**config.mk**
```make
export PLATFORM = asap7
export DESIGN_NAME = multi_debounce_flat
export DESIGN_NICKNAME = d
export VERILOG_FILES = /design/src/rtl/multi_debounce_if.sv /design/src/rtl/multi_debounce.sv /design/src/flat_wrapper.sv
export SDC_FILE = /design/constraint.sdc
export NUM_CORES = 1
export LEC_CHECK = 0
export ABC_AREA = 1
export BUFFER_PORTS_ARGS = -buffer_cell BUFx2_ASAP7_75t_R
export CAP_MARGIN = 15
export CORE_UTILIZATION = 36
export CORNER = BC
export DETAILED_ROUTE_END_ITERATION = 7
export GPL_TIMING_DRIVEN = 0
export PLACE_DENSITY = 0.49
export SLEW_MARGIN = 20
export SYNTH_ARGS = -nofsm -noshare
export SYNTH_HDL_FRONTEND = slang
export SYNTH_SLANG_ARGS = --single-unit
export TNS_END_PERCENT = 20
```
**constraint.sdc**
```tcl
# times in ps, capacitances in fF
create_clock -name clk -period 400 [get_ports clk]
set_input_delay 0 -clock clk [delete_from_list [all_inputs] [get_ports clk]]
set_output_delay 0 -clock clk [all_outputs]
set_load 3 [all_outputs]
```
**src/rtl/multi_debounce_if.sv**
```systemverilog
// Signal bundle between raw switch inputs and the multi-channel debouncer.
// The master drives the raw switches; the slave (the debouncer) returns levels and ticks.
interface multi_debounce_if #(
    parameter int N_CH = 4
);
    logic [N_CH-1:0] sw;
    logic [N_CH-1:0] db_level;
    logic [N_CH-1:0] rise_tick;
    logic [N_CH-1:0] fall_tick;
    logic [N_CH-1:0] long_tick;

    modport master (
        output sw,
        input  db_level,
        input  rise_tick,
        input  fall_tick,
        input  long_tick
    );

    modport slave (
        input  sw,
        output db_level,
        output rise_tick,
        output fall_tick,
        output long_tick
    );
endinterface

```
**src/rtl/multi_debounce.sv**
```systemverilog
// N-channel switch debouncer: 2-FF synchroniser, 4-state filter FSM and hold-off counter per channel.
// Optional long-press detector compiled in with `define DEBOUNCE_LONGPRESS_EN.
module multi_debounce #(
    parameter int N_CH  = 4,
    parameter int CNT_W = 20,
    parameter int LP_W  = 26
) (
    input  logic             clk,
    input  logic             reset,
    multi_debounce_if.slave  bus
);

    localparam logic [1:0] ZERO  = 2'd0;
    localparam logic [1:0] WAIT1 = 2'd1;
    localparam logic [1:0] ONE   = 2'd2;
    localparam logic [1:0] WAIT0 = 2'd3;

    localparam logic [CNT_W-1:0] CNT_MAX = '1;

    if (N_CH < 1 || N_CH > 32 || CNT_W < 1 || LP_W < 1) begin : g_bad_param
        $error("multi_debounce: parameter out of range");
    end

    logic [N_CH-1:0] level_v;
    logic [N_CH-1:0] rise_v;
    logic [N_CH-1:0] fall_v;
    logic [N_CH-1:0] long_v;

    for (genvar i = 0; i < N_CH; i++) begin : g_ch
        logic [1:0]       sync;
        logic             sw_s;
        logic [1:0]       state;
        logic [1:0]       state_next;
        logic [CNT_W-1:0] cnt;
        logic [CNT_W-1:0] cnt_next;
        logic             level;
        logic             rise;
        logic             fall;

        always_ff @(posedge clk or posedge reset) begin
            if (reset) begin
                sync <= '0;
            end else begin
                sync <= {sync[0], bus.sw[i]};
            end
        end

        assign sw_s = sync[1];

        // NOTE: next-state values get a default before the case so no path leaves them unassigned (no latch).
        always_comb begin
            state_next = state;
            cnt_next   = cnt;
            case (state)
                ZERO: begin
                    if (sw_s) begin
                        state_next = WAIT1;
                        cnt_next   = CNT_MAX;
                    end
                end
                WAIT1: begin
                    if (!sw_s) begin
                        state_next = ZERO;
                    end else if (cnt == '0) begin
                        state_next = ONE;
                    end else begin
                        cnt_next = cnt - CNT_W'(1);
                    end
                end
                ONE: begin
                    if (!sw_s) begin
                        state_next = WAIT0;
                        cnt_next   = CNT_MAX;
                    end
                end
                WAIT0: begin
                    if (sw_s) begin
                        state_next = ONE;
                    end else if (cnt == '0) begin
                        state_next = ZERO;
                    end else begin
                        cnt_next = cnt - CNT_W'(1);
                    end
                end
                default: state_next = ZERO;
            endcase
        end

        // Ticks compare the current state against the previous registered level, so a
        // WAIT0->ONE bounce return (level already 1) never produces a rise tick.
        always_ff @(posedge clk or posedge reset) begin
            if (reset) begin
                state <= ZERO;
                cnt   <= '0;
                level <= 1'b0;
                rise  <= 1'b0;
                fall  <= 1'b0;
            end else begin
                state <= state_next;
                cnt   <= cnt_next;
                level <= (state == ONE) || (state == WAIT0);
                rise  <= (state == ONE) && !level;
                fall  <= (state == ZERO) && level;
            end
        end

        assign level_v[i] = level;
        assign rise_v[i]  = rise;
        assign fall_v[i]  = fall;

`ifdef DEBOUNCE_LONGPRESS_EN
        logic [LP_W-1:0] lp_cnt;
        logic            lp_done;
        logic            long_q;

        // Counter saturates at all-ones; lp_done limits the tick to one per press.
        always_ff @(posedge clk or posedge reset) begin
            if (reset) begin
                lp_cnt  <= '0;
                lp_done <= 1'b0;
                long_q  <= 1'b0;
            end else if (state == ZERO || state == WAIT1) begin
                lp_cnt  <= '0;
                lp_done <= 1'b0;
                long_q  <= 1'b0;
            end else begin
                long_q <= 1'b0;
                if (lp_cnt == '1) begin
                    if (!lp_done) begin
                        long_q  <= 1'b1;
                        lp_done <= 1'b1;
                    end
                end else if (level) begin
                    lp_cnt <= lp_cnt + LP_W'(1);
                end
            end
        end

        assign long_v[i] = long_q;
`else
        assign long_v[i] = 1'b0;
`endif
    end

    assign bus.db_level  = level_v;
    assign bus.rise_tick = rise_v;
    assign bus.fall_tick = fall_v;
    assign bus.long_tick = long_v;

endmodule

```
**src/flat_wrapper.sv**
```systemverilog
// flat-port wrapper written by rule: the top's interface ports become plain ports
module multi_debounce_flat 
#(
    parameter int N_CH  = 4,
    parameter int CNT_W = 20,
    parameter int LP_W  = 26
)
  (clk, reset, bus_sw, bus_db_level, bus_rise_tick, bus_fall_tick, bus_long_tick);
  multi_debounce_if #(.N_CH(N_CH)) bus_i ();
  input  logic clk;
  input  logic reset;
  input wire logic [$bits(bus_i.sw)-1:0] bus_sw;
  output wire logic [$bits(bus_i.db_level)-1:0] bus_db_level;
  output wire logic [$bits(bus_i.rise_tick)-1:0] bus_rise_tick;
  output wire logic [$bits(bus_i.fall_tick)-1:0] bus_fall_tick;
  output wire logic [$bits(bus_i.long_tick)-1:0] bus_long_tick;
  assign bus_i.sw = bus_sw;
  assign bus_db_level = bus_i.db_level;
  assign bus_rise_tick = bus_i.rise_tick;
  assign bus_fall_tick = bus_i.fall_tick;
  assign bus_long_tick = bus_i.long_tick;
  multi_debounce #(.N_CH(N_CH), .CNT_W(CNT_W), .LP_W(LP_W)) u_core (.clk(clk), .reset(reset), .bus(bus_i));
endmodule
```
; ---- Yosys cells after proc, flatten, opt, wreduce, memory -nomap -nowiden
; Index checks and enable logic that the tools add are counted.
[op_classes]
add_sub_neg = 4
eq_ne = 36
n_mux = 52
reduce_logical = 32
[ops]
columns = operator, count
row1 = two-way mux 20 bit, 20
row2 = case mux 20 bit (4 select lines), 4
row3 = logical NOT 20 bit, 4
row4 = "subtractor 20 x 1 -> 20 bit, second input constant", 4
row5 = two-way mux 2 bit, 24
row6 = case mux 2 bit (4 select lines), 4
row7 = AND reduction 4 bit, 8
row8 = "== test 2 bit, second input constant", 8
row9 = "inequality test 2 x 1 -> 1 bit, second input constant", 8
row10 = "inequality test 2 bit, second input constant", 8
row11 = "inequality test 3 x 1 -> 1 bit, second input constant", 4
row12 = "inequality test 3 bit, second input constant", 4
row13 = "== test 2 x 1 -> 1 bit, second input constant", 4
row14 = logical AND 1 bit, 8
row15 = logical NOT 2 bit, 4
row16 = logical NOT 1 bit, 4
row17 = logical OR 1 bit, 4
[totals]
regBits = 108
out_inout_bits = 16
wordCells = 148

; ---- Depth between registers and ports, before layout
[logic_depth]
depth_word = 4
depth_mapped = 10
ltp_nobuf = 9

; ---- Least setup slack after synthesis
; Ideal clock, no wire load.
[synth_path]
path_kind = reg-to-reg
startpoint = register u_core.g_ch[0].cnt[0]
endpoint = register u_core.g_ch[0].cnt[2]
setup_time_ps = 15.3
arrival_time_ps = 199.7
setup_slack_ps = 185.0
stages_incl_launch_ff = 9
path_buffers = 1
path_cell_list = DFFASRHQNx1 NAND2x2 NOR2x2 AND2x2 NAND2x1 OAI21x1 BUFx3 AND2x2 AOI21x1
[synth_via]
elab_chain_len = 4
elab_cells_between_ends = 6
cone_classes = 1 x add/sub / 4 x mux / 1 x reduce/logical
[synth_lines]
columns = element, line_no
row1 = "start, declared", multi_debounce.sv:34  ; logic [CNT_W-1:0] cnt;
row2 = "start signal, assigned", multi_debounce.sv:100  ; cnt <= cnt_next;
row3 = subtractor 20 x 1 -> 20 bit or logical NOT 20 bit (tied branches), -
row4 = two-way mux 20 bit (*), "multi_debounce.sv:64, multi_debounce.sv:79"
row5 = "two-way mux 20 bit, on equally long branches", "multi_debounce.sv:77, multi_debounce.sv:62"
row6 = case mux 20 bit (4 select lines) (*), multi_debounce.sv:54  ; case (state)
; Every way passes the cells marked *; elsewhere a longest branch is shown, timed or not. The select of a mux whose other input is x is not followed.
; A chain may end at the register's enable or synchronous reset.

; ---- Final worst setup path
[layout_path]
startpoint = register u_core.g_ch[3].cnt[0]
endpoint = register u_core.g_ch[3].cnt[6]
[layout_via]
elab_chain_len = 4
elab_cells_between_ends = 6
cone_classes = 1 x add/sub / 4 x mux / 1 x reduce/logical
[layout_lines]
columns = element, line_no
row1 = "start, declared", multi_debounce.sv:34
row2 = "start signal, assigned", multi_debounce.sv:100
row3 = subtractor 20 x 1 -> 20 bit or logical NOT 20 bit (tied branches), -
row4 = two-way mux 20 bit (*), "multi_debounce.sv:64, multi_debounce.sv:79"
row5 = "two-way mux 20 bit, on equally long branches", "multi_debounce.sv:77, multi_debounce.sv:62"
row6 = case mux 20 bit (4 select lines) (*), multi_debounce.sv:54
; Marks and branches as above.

==> results_dict.tcl <==
set metrics [dict create \
    status "complete, no violations" \
    cp_slowest_cell "DFFASRHQNx1" \
    hold_path.class "input pin to async pin" \
    r2r-end "u_core.g_ch[3].cnt[6]" \
    wl_microns 1740 \
    fin_ws_ps 162 \
    slew_viol_final 0 \
    grt_max_degree 39 \
    clock.fmax_mhz 4190 \
    cp.required_ps 441 \
    pre_cts_ws_ps 165 \
    first_pass_iters 3 \
    critPathLaunchType "flip-flop" \
    vias 6356 \
    swShare 0.369 \
    clkLatencyLatePin_ps 53 \
    drv_cap 0 \
    fin_skew_ps 4.68 \
    utilization 0.418 \
    initial_core_util 0.367 \
    antenna_cells 0 \
    cts_tree "built" \
    period_share 0.596 \
    cts_inserted_buffers 9 \
    max_stage_delay_ps 59 \
    placed_cell_area_sq_um 115 \
    yosys_register_bits 108 \
    cts.sinks 108 \
    wl_per_cell_microns 1.59 \
    combPwrFrac 0.251 \
    crit_chain "NAND2x2 > NOR2x2 > NAND2x2 > NOR3x2 > AOI21x1 > BUFx6f > BUFx6f > NAND2x1 > NAND2x1" \
    seq_area_frac_synth 0.391 \
    gp_congestion 0.546 \
    setup_violations 0 \
    fin_crit_ps 238 \
    worstReg2RegStart "u_core.g_ch[3].cnt[0]" \
    first_global_vias 6120 \
    synth_area_per_cell_sq_um 0.132 \
    worst_pin_slew_ps 126 \
    cts_max_path_buffers 2 \
    syn_inst 793 \
    hold_violations 0 \
    syn_area_sq_um 105 \
    clk_pin_slew_ps 24 \
    fillers 1559 \
    vdd_drop_max_v 0.00213 \
    grt_usage 0.0624 \
    slew_headroom 0.606 \
    layout_common_cells "180 x NAND2x1, 112 x INVx1, 108 x DFFASRHQNx1, 108 x TIEHIx1, 91 x NOR2x1" \
    layout.nets 968 \
    tns_ps 0 \
    layout_commonest_cell "NAND2x1" \
    first_iter_violations 118 \
    cts-root-buf "BUFx4" \
    die_h_microns 19.0 \
    ant_nets 0 \
    p_seq_frac 0.467 \
    drc 0 \
    cp_max_fo 10 \
    htreeDepth 3 \
    arrival_ps 279 \
    ys_types 28 \
    path_class "flip-flop to flip-flop" \
    design_area_sq_um 119 \
    drive_gt1_frac 0.195 \
    area_delta_synth_final_pct 13.9 \
    worstRegToRegCells 9 \
    grt_pass1_wl_microns 2930 \
    power_density_mw_per_mm2 7230 \
    yosys_warnings 1 \
    p_sw_uw 318 \
    p_clk_frac 0.282 \
    vias_per_cell 5.83 \
    port_buffers 17 \
    num_rows 62 \
    die_x_microns 19.0 \
    ioPinCount 22 \
    ff2ff_setup_slack_ps 162 \
    coreArea_sq_um 285 \
    rsz0062_at_grt "false" \
    p_total_uw 861 \
    cts_resized 0 \
    end_kind "flip-flop" \
    p_leak_uw 0.0598 \
    dpl.hpwl_microns 1250 \
    dieArea_sq_um 363 \
    postCtsSetupBuffers 0 \
    internal_power_uw 543 \
    overflow 0 \
]
[state kept, by name, indices dropped and copies added (netlist names)]
signal             count
u_core.g_ch.level      4
u_core.g_ch.state      8
u_core.g_ch.cnt       80
u_core.g_ch.rise       4
u_core.g_ch.sync       8
u_core.g_ch.fall       4
[Yosys cell counts (all sizes together)]
master       n  share of area
TIEHI        1        0.00042
NOR2        97          0.084
OA21         7         0.0068
NOR3         7          0.012
AO31         1         0.0022
XNOR2        3         0.0046
NAND3       17          0.026
OAI21       70          0.078
TIELO        1        0.00042
XOR2        39          0.060
OR2          2         0.0017
AOI21       24          0.027
AO21        25          0.021
OR3          5         0.0042
AND3        13          0.011
OR4          3         0.0029
AND4        12          0.012
INV        114          0.048
BUF         41          0.033
NAND2      187           0.16
AND2        16          0.013
DFFASRHQN  108           0.39
[cell families after synthesis]
| kind of cell | count (synthesis) | share of synthesized area |
|---|---|---|
| other | 2 | 0.000836 |
| buffers and inverters | 155 | 0.0809 |
| xor gates and xnor gates | 42 | 0.0644 |
| and+or+nand+nor | 359 | 0.328 |
| AOI/OAI and AO/OA | 127 | 0.135 |
| DFF | 108 | 0.391 |
[stage by stage]
step	hold WS [ps]	instances
floorplan	-9.97	903
global placement	1.08	1044
detailed placement	1.12	1046
CTS	5.43	1091
global route	10.1	1091
finish	11.0	1091
[power by group through the flow]
stage               combinational, uW  clock, uW  sequential (uW)
global placement                  207          0              417
global route                      228        264              405
finish                            216        243              402
floorplan                         193          0              411
CTS                               217        254              402
detailed placement                211          0              412
[per-layer routing]
metal	routed length, microns	global-route usage	vias to the layer above
M7	0	0	-
M6	0	0	0
M5	29	0.0158	0
M4	58	0.0161	24
M3	884	0.131	104
M2	765	0.141	3578
M1	-	-	2650
[how the worst max path moves through the flow]
stage,from,endpoint,depth (start not counted)
finish,u_core.g_ch[3].cnt[0],u_core.g_ch[3].cnt[6],9
global route,u_core.g_ch[3].cnt[0],u_core.g_ch[3].cnt[6],9
CTS,u_core.g_ch[3].cnt[0],u_core.g_ch[3].cnt[6],9
detailed placement,u_core.g_ch[0].cnt[0],u_core.g_ch[0].cnt[2],8
global placement,reset,u_core.g_ch[3].cnt[18],2
floorplan,u_core.g_ch[0].cnt[0],u_core.g_ch[0].cnt[2],8
[final cells by class]
type	instances	area (sq um)	area share
tie	112	4.90	0.0411
inverter	114	5.03	0.0422
tap	124	3.62	0.0304
sequential	108	40.9	0.344
clock buffer	11	1.33	0.0111
multi-input combinational	528	55.1	0.463
clock inverter	5	0.714	0.00600
buffer	41	3.46	0.0290
timing repair buffer	48	3.99	0.0335
[timing repair]
action | CTS | global route
endpoints found under the setup margin | 0 | 0
hold endpoints to repair | 55 | 0
hold buffers | 29 | 0
[critical path, delay by kind of cell (launching register included)]
family	cells	cell delay, ps
flip-flops	1	59
buffers and inverters	2	38
AND/OR/NAND/NOR	6	108
AO/OA/AOI/OAI	1	13
No activity file was read; power rests on OpenSTA's default activity.
